### config.mk
export PLATFORM = asap7
export DESIGN_NAME = ram_fifo_ctrl
export DESIGN_NICKNAME = d
export VERILOG_FILES = /design/src/rtl/ram_fifo_ctrl.sv
export SDC_FILE = /design/constraint.sdc
export NUM_CORES = 1
export LEC_CHECK = 0
export BUFFER_PORTS_ARGS = -buffer_cell BUFx2_ASAP7_75t_R
export CAP_MARGIN = 5
export CORE_MARGIN = 1.2
export CORE_UTILIZATION = 46
export CORNER = TC
export CTS_CLUSTER_DIAMETER = 50
export DETAILED_ROUTE_END_ITERATION = 12
export GPL_ROUTABILITY_DRIVEN = 0
export PLACE_DENSITY = 0.78
export SLEW_MARGIN = 20
export SYNTH_ARGS = -nofsm -noshare
export SYNTH_HDL_FRONTEND = slang
export SYNTH_SLANG_ARGS = --single-unit
export TNS_END_PERCENT = 1
### constraint.sdc
# times in ps, capacitances in fF
create_clock -name clk -period 340 [get_ports clk]
set_input_delay 68 -clock clk [delete_from_list [all_inputs] [get_ports clk]]
set_output_delay 68 -clock clk [all_outputs]
set_load 0.5 [all_outputs]
### src/rtl/ram_fifo_ctrl.sv
// FIFO controller in front of an external simple dual-port RAM with a
// one-cycle registered read. Words are written straight into the RAM. A
// three-state read engine (IDLE/FETCH/HOLD) prefetches the head word into an
// output register, so one word can be delivered every two cycles.
//
// Output handshake: dout is valid while dout_valid=1. dout and dout_valid stay
// stable until the consumer raises dout_ready. The word is taken on the rising
// edge where both are high.
module ram_fifo_ctrl #(
  parameter int SIZE  = 8,
  parameter int DEPTH = 8,
  localparam int AW   = $clog2(DEPTH)
) (
  input  logic            clk,
  input  logic            rst_n,
  input  logic            flush,
  input  logic            push,
  input  logic [SIZE-1:0] push_data,
  output logic            full,
  output logic            empty,
  output logic [AW:0]     count,
  output logic [SIZE-1:0] dout,
  output logic            dout_valid,
  input  logic            dout_ready,
  output logic [AW-1:0]   ram_waddr,
  output logic [SIZE-1:0] ram_write_data,
  output logic            ram_write_en,
  output logic [AW-1:0]   ram_raddr,
  input  logic [SIZE-1:0] ram_read_data
);

  typedef enum logic [1:0] {
    IDLE  = 2'd0,
    FETCH = 2'd1,
    HOLD  = 2'd2
  } state_t;

  state_t      state;
  state_t      state_next;
  logic [AW:0] wptr;
  logic [AW:0] rptr;
  logic        push_ok;
  logic        read_issue;

  // The extra pointer bit tells full (difference DEPTH) apart from empty (difference 0).
  assign count = wptr - rptr;
  assign full  = (count == (AW+1)'(DEPTH));
  // Gating with rst_n keeps the write enable low while reset is held.
  assign push_ok = push & ~full & ~flush & rst_n;

  // Read FSM state register.
  always_ff @(posedge clk or negedge rst_n) begin
    if (!rst_n) state <= IDLE;
    else        state <= state_next;
  end

  // Read FSM next state. A read is issued only when the RAM holds data.
  // Therefore the read address never meets a live write address.
  always_comb begin
    state_next = state;
    read_issue = 1'b0;
    if (flush) begin
      state_next = IDLE;
    end else begin
      case (state)
        IDLE: begin
          if (count != '0) begin
            read_issue = 1'b1;
            state_next = FETCH;
          end
        end
        FETCH: state_next = HOLD;
        HOLD: begin
          if (dout_ready) begin
            if (count != '0) begin
              read_issue = 1'b1;
              state_next = FETCH;
            end else begin
              state_next = IDLE;
            end
          end
        end
        default: state_next = IDLE;
      endcase
    end
  end

  // Read FSM outputs and RAM port drive.
  always_comb begin
    ram_raddr      = rptr[AW-1:0];
    ram_waddr      = wptr[AW-1:0];
    ram_write_data = push_data;
    ram_write_en   = push_ok;
    empty          = (count == '0) && (state == IDLE);
  end

  // Write and read pointers. Flush overrides any push or read issue in the same cycle.
  always_ff @(posedge clk or negedge rst_n) begin
    if (!rst_n) begin
      wptr <= '0;
      rptr <= '0;
    end else if (flush) begin
      wptr <= '0;
      rptr <= '0;
    end else begin
      if (push_ok)    wptr <= wptr + 1'b1;
      if (read_issue) rptr <= rptr + 1'b1;
    end
  end

  // Output stage. Flush leaves the stale dout word in place; only dout_valid is cleared.
  always_ff @(posedge clk or negedge rst_n) begin
    if (!rst_n) begin
      dout       <= '0;
      dout_valid <= 1'b0;
    end else if (flush) begin
      dout_valid <= 1'b0;
    end else begin
      case (state)
        FETCH: begin
          dout       <= ram_read_data;
          dout_valid <= 1'b1;
        end
        HOLD: if (dout_ready) dout_valid <= 1'b0;
        default: ;
      endcase
    end
  end

endmodule
==> flow_summary_export.csv, run 1 <==
group,metric,value,unit
status,outcome,"finished with violations",
status,failed_checks,"setup timing",
floorplanning,design.core.area,37.2,um2
timing,setup_ws_final,-58.2,ps
layout,areaGrowthSynthToFinish,27.0,%
critical_path,timing.critical_path.to_type,"output port",
drt,drt_iter0_markers,34,
timing,fin_worst_skew,3.98,ps
logic_synthesis,yosys.cell_types.count,35,
drt,detail_route.wl_per_cell,1.57,um
layout,layout-drive-gt1-share,47.6,%
critical_path,crit_fanout,2,
critical_path,path_class,"reg -> out",
timing,layout_worst_path_cycle_share,117,%
cts,cts_root_buf,"BUFx2",
timing,final-max-slew-violation-count,0,
grt,gr-total-overflow,0,
job,max-cap-violations,0,
logic_synthesis,synthFlopType,"DFFASRHQNx1",
timing,final_setup_viols,5,
place,dp_hpwl,287,um
cts,clock_sinks,19,
layout,antenna_cells,0,
layout,most_frequent_standard_cell_in_the_layout_excluding_fill_and_tap_cells,"BUFx2",
pwr,power_per_cell_area,16100,nW/um2
drt,first_pass_iters,2,
floorplanning,start_util,49.5,%
cts,cts-hold-fix-buffers,0,
logic_synthesis,post_synth_inst_count,133,
logic_synthesis,synthArstFlopShare,100,%
pwr,total_power,377,uW
cts,cts.reportedPaths.clkPinSlew,34,ps
grt,first_global_vias,1298,
timing,hold_viol_final,0,
hold_path,hold_path_class,"in -> async",
critical_path,worst_ep_required_time,272,ps
drt,post-route-drc-count,0,
timing,relative_slew_margins,74.3,%
cts,cts-root-to-sink-buffers,2,
drt,postRouteWirelength,362,um
floorplanning,chipWidth,8.73,um
drt,route.detailed.vias_per_inst,5.98,
cts,insertion_delay,46,ps
grt,global_route.usage.total,5.94,%
layout,final_net_count,210,
critical_path,critical_path_arrival,330,ps
place,port_buffers,34,
grt,grt_pass1_wl,589,um
layout,layout.cells.most_common_list,"33 x BUFx2, 21 x BUFx3, 19 x DFFASRHQNx1, 19 x TIEHIx1, 15 x INVx1",
cts,tritoncts_buffers,3,
floorplanning,io_pins,51,
timing,finalCriticalPeriod,398,ps
critical_path,nature_of_the_critical_path_startpoint,"flip-flop",
place,placement.cell_area,22.4,um2
floorplanning,die_y,8.73,um
logic_synthesis,yosys_register_bits,19,
logic_synthesis,synthesis.area_per_instance,0.138,um2
floorplanning,die-area,76.2,um2
drt,antenna_violating_nets_post_route,0,
drt,num_vias,1382,
floorplanning,fp-row-count,22,
logic_synthesis,ys_seq_area_share,39.1,%
timing,max_slew.worst_pin.slew,82.3,ps
layout,n_fill_cell,188,
pwr,p_leak,17.6,nW
cts,tritoncts,"done",
timing,finalHoldWorstSlack,35.1,ps
logic_synthesis,synth-warning-count,1,
grt,grt_start_max_net_pins,20,
pwr,ir_drop,4.05,mV
cts,htreeDepth,1,
logic_synthesis,netlist_area,18.4,um2
timing,rsz0062_at_grt,"yes",
timing,max_freq,2510,MHz
layout,stdcell_area,23.4,um2
==> layout make-up <==
type	count	area [um2]	area share (%)
Multi-Input combinational cell	73	8.59	36.7
Sequential cell	19	7.20	30.8
Timing Repair Buffer	51	4.02	17.2
Tap cell	44	1.28	5.49
Inverter	21	1.04	4.43
Tie cell	19	0.831	3.55
Clock buffer	4	0.423	1.81
==> layer usage <==
layer	part of all wire (%)	GRT usage, %	wire [um]	up-vias
M1	-	-	-	507
M2	33	12.4	120	733
M3	51	12.2	183	104
M4	9.4	1.44	34	38
M5	6.6	2.94	24	0
M6	0	0	0	0
M7	0	0	0	-
==> cells in the mapped netlist, drive strengths merged (3+ instances only) <==
| master | number | share of area (%) |
|---|---|---|
| DFFASRHQN | 19 | 39 |
| AND3 | 4 | 2.0 |
| OA211 | 5 | 3.2 |
| BUF | 19 | 8.7 |
| AND2 | 4 | 1.9 |
| INV | 21 | 5.6 |
| OR3 | 5 | 2.5 |
| NOR2 | 13 | 6.5 |
| XNOR2 | 4 | 3.6 |
| AO21 | 11 | 5.2 |
| OAI21 | 5 | 3.2 |
| XOR2 | 3 | 2.6 |
==> timing repair <==
action / in CTS / in global routing
endpoints found under the setup margin: 5 / 10
hold endpoints to repair: 0 / 0
pin swaps: 6 / 0
resized for setup: 4 / 1
setup buffers: 3 / 2
==> per-stage QoR <==
step | util (%) | TNS, ps | setup WS (ps) | cells
CTS | 62.3 | -175 | -58.7 | 229
finish | 62.9 | -170 | -58.2 | 231
detailed placement | 60.2 | -11.6 | -11.6 | 222
global route | 62.9 | -244 | -70.8 | 231
floorplan | - | 0 | 1.42 | 151
global placement | 60.2 | -4.24 | -4.24 | 222
==> state kept, by name (all words and copies together) (netlist names) <==
| name | count |
|---|---|
| dout | 8 |
| dout_valid | 1 |
| rptr | 4 |
| state | 2 |
| wptr | 4 |
==> worst paths after layout <==
check,startpoint,to,slack [ps],cells past startpoint
min in group clk,ram_read_data[4],dout[4],37,2
worst max-delay path,rptr[0],empty,-58,10
max in group asynchronous,rst_n,dout_valid,281,2
worst min-delay path,rst_n,wptr[2],35,2
worst min register to register,dout[4],dout[4],75,2
worst max register to register,rptr[0],wptr[1],0.8,10
==> logic make-up after synthesis <==
logic type	after synthesis	share of synthesized area, %
AO/OA/AOI/OAI	29	19.0
XOR/XNOR	7	6.25
adder cells (fa/ha/maj)	1	1.11
buffers and inverters	40	14.3
flip-flops	19	39.1
other	1	0.238
AND/OR/NAND/NOR	36	20.0
==> critical path: stages (launching register included) <==
cell and delay (ps):
DFFASRHQNx1 72, INVx3 14, NAND2x2 13, FAx1 24, XNOR2x1 31, XNOR2x1 26
BUFx3 24, NOR3x1 10, OA21x2 26, AND3x1 26, BUFx3 17
==> where the power goes <==
| part | switching (mW) | total [mW] | internal, mW | leakage (nW) |
|---|---|---|---|---|
| registers | 0.0183 | 0.102 | 0.0840 | 3.01 |
| logic | 0.105 | 0.233 | 0.128 | 14.1 |
| clock network | 0.0209 | 0.0423 | 0.0214 | 0.512 |
Note: power is estimated with default switching activity, not from simulation.
==> inputs of run 2 (changes only) <==
--- a/config.mk
+++ b/config.mk
@@ -7,7 +7,6 @@
 export LEC_CHECK = 0
 export BUFFER_PORTS_ARGS = -buffer_cell BUFx2_ASAP7_75t_R
 export CAP_MARGIN = 5
-export CORE_MARGIN = 1.2
 export CORE_UTILIZATION = 46
 export CORNER = TC
 export CTS_CLUSTER_DIAMETER = 50
==> run 2 against run 1 <==
Against the previous run: the run still ends with setup timing unresolved; critical path depth fell by 1; sequential share of layout area is 0.077 points higher; cell area down 0.25%; die area fell by 9.0%; via count is 3.8% lower; wire length up 1.1%; global-route usage is 1.0 points higher; clock skew increased by 0.12 ps; utilization fell by 2.9 points; fmax down 0.92%; final cell count unchanged; count of clock-buffer cells in the layout is the same; critical endpoint is now ram_write_en.
==> flow_summary_export.csv, run 2 (synthesis gave the netlist of run 1 again) <==
group,metric,value,unit
status,outcome,"finished with violations",
status,failed_checks,"setup timing",
layout,top_regs,"dout: 8 flops, rptr: 4 flops, wptr: 4 flops",
timing,hold_viol_final,0,
job,max-cap-violations,0,
timing,finalHoldWorstSlack,36.2,ps
grt,global_route.usage.total,6.97,%
layout,most_frequent_standard_cell_in_the_layout_excluding_fill_and_tap_cells,"BUFx2",
drt,post-route-drc-count,0,
pwr,pwr-share-clk,11.3,%
pwr,ir_drop,4.33,mV
grt,grt_pass1_wl,608,um
cts,htreeDepth,1,
grt,grt_start_max_net_pins,20,
pwr,internal-power,231,uW
critical_path,worst-r2r-setup-slack,-22,ps
grt,gr-total-overflow,0,
layout,areaGrowthSynthToFinish,26.7,%
critical_path,worst_ep_required_time,272,ps
timing,max_freq,2490,MHz
layout,max_flop_register,"dout",
hold_path,hold_path_class,"in -> reg",
hold_path,hold-path-endpoint,"dout[0]",
cts,clock_sinks,19,
cts,cts_root_buf,"BUFx2",
layout,largest_reg_flops,8,
drt,postRouteWirelength,366,um
layout,n_fill_cell,179,
hold_path,min-delay-start,"ram_read_data[0]",
critical_path,r2r_end,"wptr[1]",
grt,first_global_vias,1321,
timing,layout_worst_path_cycle_share,118,%
layout,layout.cells.most_common_list,"36 x BUFx2, 19 x DFFASRHQNx1, 19 x TIEHIx1, 15 x INVx1, 14 x BUFx3",
place,dp_hpwl,306,um
cts,cts-hold-fix-buffers,0,
layout,layout-drive-gt1-share,47.0,%
cts,tritoncts,"done",
timing,final-max-slew-violation-count,0,
cts,tritoncts_buffers,3,
cts,cts-root-to-sink-buffers,2,
hold_path,min_path_cells,2,
timing,fin_worst_skew,4.09,ps
drt,num_vias,1329,
pwr,netSwitchingPower,144,uW
timing,final_setup_viols,8,
critical_path,timing.critical_path.to_type,"output port",
pwr,share_seq_of_total_power,27.4,%
floorplanning,chipWidth,8.33,um
pwr,swShare,38.4,%
drt,route.detailed.vias_per_inst,5.75,
cts,insertion_delay,46,ps
drt,first_pass_iters,3,
layout,regArea,7.20,um2
floorplanning,start_util,47.3,%
critical_path,critical_path_arrival,334,ps
floorplanning,fp-row-count,23,
timing,relative_slew_margins,55.8,%
drt,antenna_violating_nets_post_route,0,
floorplanning,die-area,69.3,um2
timing,max_slew.worst_pin.slew,142,ps
pwr,total_power,374,uW
critical_path,reg2regPathDepth,11,
critical_path,path_class,"reg -> out",
pwr,p_leak,17.6,nW
drt,drt_iter0_markers,20,
pwr,power_per_cell_area,16100,nW/um2
timing,rsz0062_at_grt,"yes",
layout,final_net_count,208,
floorplanning,die_y,8.33,um
layout,multi_input_area,8.59,um2
timing,finalSetupTns,-225,ps
layout,antenna_cells,0,
critical_path,source_of_the_worst_register_to_register_timing_path,"rptr[0]",
timing,finalCriticalPeriod,402,ps
critical_path,nature_of_the_critical_path_startpoint,"flip-flop",
floorplanning,design.core.area,38.9,um2
drt,detail_route.wl_per_cell,1.58,um
place,port_buffers,34,
pwr,logic_gate_share_of_total_power,61.3,%
timing,setup_ws_final,-61.9,ps
critical_path,crit_fanout,3,
floorplanning,io_pins,51,
cts,cts.reportedPaths.clkPinSlew,34,ps
## run 2: cell types whose count changed in the layout (fill, tap and decap cells not counted)
cell | before | now
BUFx2 | 33 | 36
BUFx3 | 21 | 14
INVx3 | 2 | 3
INVx2 | 4 | 3
BUFx4f | 0 | 1
BUFx6f | 0 | 1
## run 2: critical path: stages (launching register included)
cell and delay (ps):
DFFASRHQNx1 74, INVx3 14, NAND2x2 13, FAx1 26, XNOR2x1 31, XNOR2x1 30, OR3x2 45, NOR3x2 20
NOR2x2 15, BUFx3 19
## run 2: worst max path at each step
stage,end,depth (start not counted),startpoint
floorplan,empty,8,wptr[0]
global placement,ram_write_en,9,rptr[0]
detailed placement,ram_write_en,9,rptr[0]
CTS,ram_write_en,9,rptr[0]
global route,ram_write_en,9,rptr[0]
finish,ram_write_en,9,rptr[0]
## run 2: cell type report
class,count,share of cell area [%]
multi-input combinational,73,36.8
sequential,19,30.9
timing repair buffer,49,16.7
tap,46,5.75
inverter,21,4.50
tie,19,3.56
clock buffer,4,1.81
## run 2: power groups by stage
| stage | registers, mW | clock network (mW) | logic (mW) |
|---|---|---|---|
| finish | 0.103 | 0.0423 | 0.230 |
| detailed placement | 0.104 | 0 | 0.215 |
| global placement | 0.104 | 0 | 0.211 |
| floorplan | 0.104 | 0 | 0.161 |
| CTS | 0.103 | 0.0432 | 0.226 |
| global route | 0.104 | 0.0454 | 0.240 |
## run 2: per-layer routing
layer / GRT usage [%] / vias to the layer above / wire length (um) / share of wire (%)
M2: 13.2 / 709 / 106 / 29
M4: 2.99 / 40 / 43 / 12
M7: 0 / - / 0 / 0
M6: 0.0960 / 0 / 0 / 0
M5: 3.33 / 2 / 30 / 8.2
M3: 14.5 / 75 / 185 / 51
M1: - / 503 / - / -
## run 2: timing repair
item,CTS,global route
setup buffers,2,1
pin swaps,4,3
setup endpoints to repair,7,8
endpoints found under the hold margin,0,0
resized for setup,5,0
## run 2: stage by stage
step | cell area (um2) | worst slack, ps | utilization [%] | std cells
floorplan | 19.2 | 1.42 | - | 151
global placement | 22.5 | 0.256 | 57.8 | 224
detailed placement | 22.5 | -12.0 | 57.8 | 224
CTS | 23.2 | -64.3 | 59.7 | 230
global route | 23.3 | -73.5 | 60.0 | 231
finish | 23.3 | -61.9 | 60.0 | 231
==> inputs of run 3 (changes only) <==
--- a/config.mk
+++ b/config.mk
@@ -7,12 +7,11 @@
 export LEC_CHECK = 0
 export BUFFER_PORTS_ARGS = -buffer_cell BUFx2_ASAP7_75t_R
 export CAP_MARGIN = 5
-export CORE_UTILIZATION = 46
+export CORE_UTILIZATION = 30
 export CORNER = TC
 export CTS_CLUSTER_DIAMETER = 50
 export DETAILED_ROUTE_END_ITERATION = 12
 export GPL_ROUTABILITY_DRIVEN = 0
-export PLACE_DENSITY = 0.78
 export SLEW_MARGIN = 20
 export SYNTH_ARGS = -nofsm -noshare
 export SYNTH_HDL_FRONTEND = slang
==> run 3 against run 2 <==
Against the previous run: the run still ends with setup timing unresolved; first-iteration DRC count grew 110%; final cell count up 4.8%; die area increased by 39%; critical path depth unchanged; utilization is 20 points lower; worst setup slack better by 6.9 ps; combinational power decreased by 3%; power down 1.8%; wire length decreased by 4.9%.
==> flow_summary_export.csv, run 3 (synthesis gave the netlist of run 1 again) <==
group,metric,value,unit
grt,gr-total-overflow,0,
job,max-cap-violations,0,
layout,max_flop_register,"dout",
floorplanning,die_y,9.83,um
cts,cts-root-to-sink-buffers,2,
place,placement.cell_area,23.0,um2
floorplanning,design.core.area,58.8,um2
hold_path,hold_path_class,"in -> reg",
cts,cts.reportedPaths.clkPinSlew,35,ps
critical_path,reg2regPathDepth,10,
floorplanning,chipWidth,9.83,um
cts,tritoncts_buffers,3,
critical_path,path_class,"reg -> out",
drt,route.detailed.vias_per_inst,5.57,
drt,dr_wl_m3,169,um
drt,detail_route.wl_per_cell,1.44,um
timing,hold_viol_final,0,
grt,global_route.usage.total,4.68,%
drt,post-route-drc-count,0,
drt,first_pass_iters,3,
timing,max_slew.worst_pin.slew,81.3,ps
timing,fin_worst_skew,3.52,ps
floorplanning,io_pins,51,
grt,first_global_vias,1247,
critical_path,timing.critical_path.to_type,"output port",
hold_path,hold-path-endpoint,"dout[0]",
drt,drt_iter0_markers,41,
cts,cts-hold-fix-buffers,0,
timing,rsz0062_at_grt,"yes",
drt,m4RoutedLength,25,um
timing,layout_worst_path_cycle_share,116,%
cts,tritoncts,"done",
timing,final-max-slew-violation-count,0,
pwr,p_leak,17.5,nW
drt,postRouteWirelength,348,um
critical_path,critical_path_arrival,327,ps
grt,grt_pass1_wl,581,um
layout,layout-drive-gt1-share,47.3,%
pwr,power_per_cell_area,15500,nW/um2
hold_path,min-delay-start,"ram_read_data[0]",
critical_path,r2r_end,"wptr[1]",
layout,layout.cells.non_filler,242,
place,dp_hpwl,278,um
cts,clock_sinks,19,
drt,dr.max_layer_used,"M5",
drt,num_vias,1347,
critical_path,crit_fanout,3,
place,dpl.cell_count,237,
layout,final_net_count,209,
timing,final_setup_viols,4,
layout,n_fill_cell,325,
timing,relative_slew_margins,74.6,%
cts,htreeDepth,1,
timing,setup_ws_final,-55.0,ps
grt,grt_start_max_net_pins,20,
timing,finalHoldWorstSlack,35.0,ps
layout,stdcell_area,23.6,um2
layout,layout.cells.most_common_list,"36 x BUFx2, 19 x DFFASRHQNx1, 19 x TIEHIx1, 16 x BUFx3, 15 x INVx1",
hold_path,min_path_cells,2,
pwr,ir_drop,1.96,mV
status,failed_checks,"setup timing",
layout,antenna_cells,0,
critical_path,worst-r2r-setup-slack,2,ps
layout,largest_reg_flops,8,
layout,most_frequent_standard_cell_in_the_layout_excluding_fill_and_tap_cells,"BUFx2",
timing,max_freq,2530,MHz
floorplanning,start_util,31.3,%
place,port_buffers,34,
floorplanning,die-area,96.7,um2
critical_path,nature_of_the_critical_path_startpoint,"flip-flop",
status,outcome,"finished with violations",
cts,insertion_delay,46,ps
critical_path,worst_ep_required_time,272,ps
drt,antenna_violating_nets_post_route,0,
drt,routedLengthm2,131,um
critical_path,source_of_the_worst_register_to_register_timing_path,"rptr[0]",
cts,cts_root_buf,"BUFx2",
layout,areaGrowthSynthToFinish,28.4,%
timing,finalCriticalPeriod,395,ps
floorplanning,fp-row-count,28,
layout,top_regs,"dout: 8 flops, rptr: 4 flops, wptr: 4 flops",
run 3: cell types whose count changed in the layout (fill, tap and decap cells not counted):
cell / previous run / this run
BUFx3: 14 / 16
BUFx6f: 1 / 0
run 3: layout make-up:
type	instances	area (um2)	share of cell area (%)
clock buffers	4	0.423	1.79
inverters	21	1.05	4.44
multi-input cells	73	8.59	36.3
flip-flops and latches	19	7.20	30.5
well taps	56	1.63	6.91
tie cells	19	0.831	3.51
repair buffers	50	3.92	16.6
run 3: how the worst max path moves through the flow:
stage                     cells after the start      endpoint  startpoint
after CTS                                     9  ram_write_en     rptr[0]
final                                         9  ram_write_en     rptr[0]
after floorplan                               8         empty     wptr[0]
after global placement                        9  ram_write_en     rptr[0]
after global routing                          9  ram_write_en     rptr[0]
after detailed placement                      9  ram_write_en     rptr[0]
run 3: critical path: stages (launching register included):
cell and delay [ps]:
DFFASRHQNx1 71, INVx3 13, NAND2x2 12, FAx1 24
XNOR2x1 30, XNOR2x1 30, OR3x2 45, NOR3x2 20
NOR2x2 14, BUFx3 19
run 3: report_power, final:
group	internal (mW)	switching, mW	total (mW)
logic	0.122	0.100	0.222
clock network	0.0214	0.0214	0.0428
registers	0.0840	0.0186	0.103
total	0.227	0.140	0.368
run 3: metal layers:
metal	global-route usage, %	up-vias
M6	0	0
M3	8.97	84
M7	0	-
M5	2.43	0
M2	10.4	716
M4	1.17	43
M1	-	504
run 3: what timing repair did:
action	CTS	global route
pin swaps	4	3
resized for setup	4	0
setup endpoints to repair	4	7
setup buffers	0	1
run 3: metrics by stage:
| step | worst slack (ps) | total power [mW] | TNS, ps | util (%) |
|---|---|---|---|---|
| after CTS | -56.4 | 0.371 | -166 | 40.1 |
| after detailed placement | -2.11 | 0.326 | -2.11 | 39.2 |
| after global placement | 1.17 | 0.326 | 0 | 39.2 |
| after global routing | -70.3 | 0.386 | -231 | 40.2 |
| final | -55.0 | 0.368 | -162 | 40.2 |
| after floorplan | 1.42 | 0.265 | 0 | - |
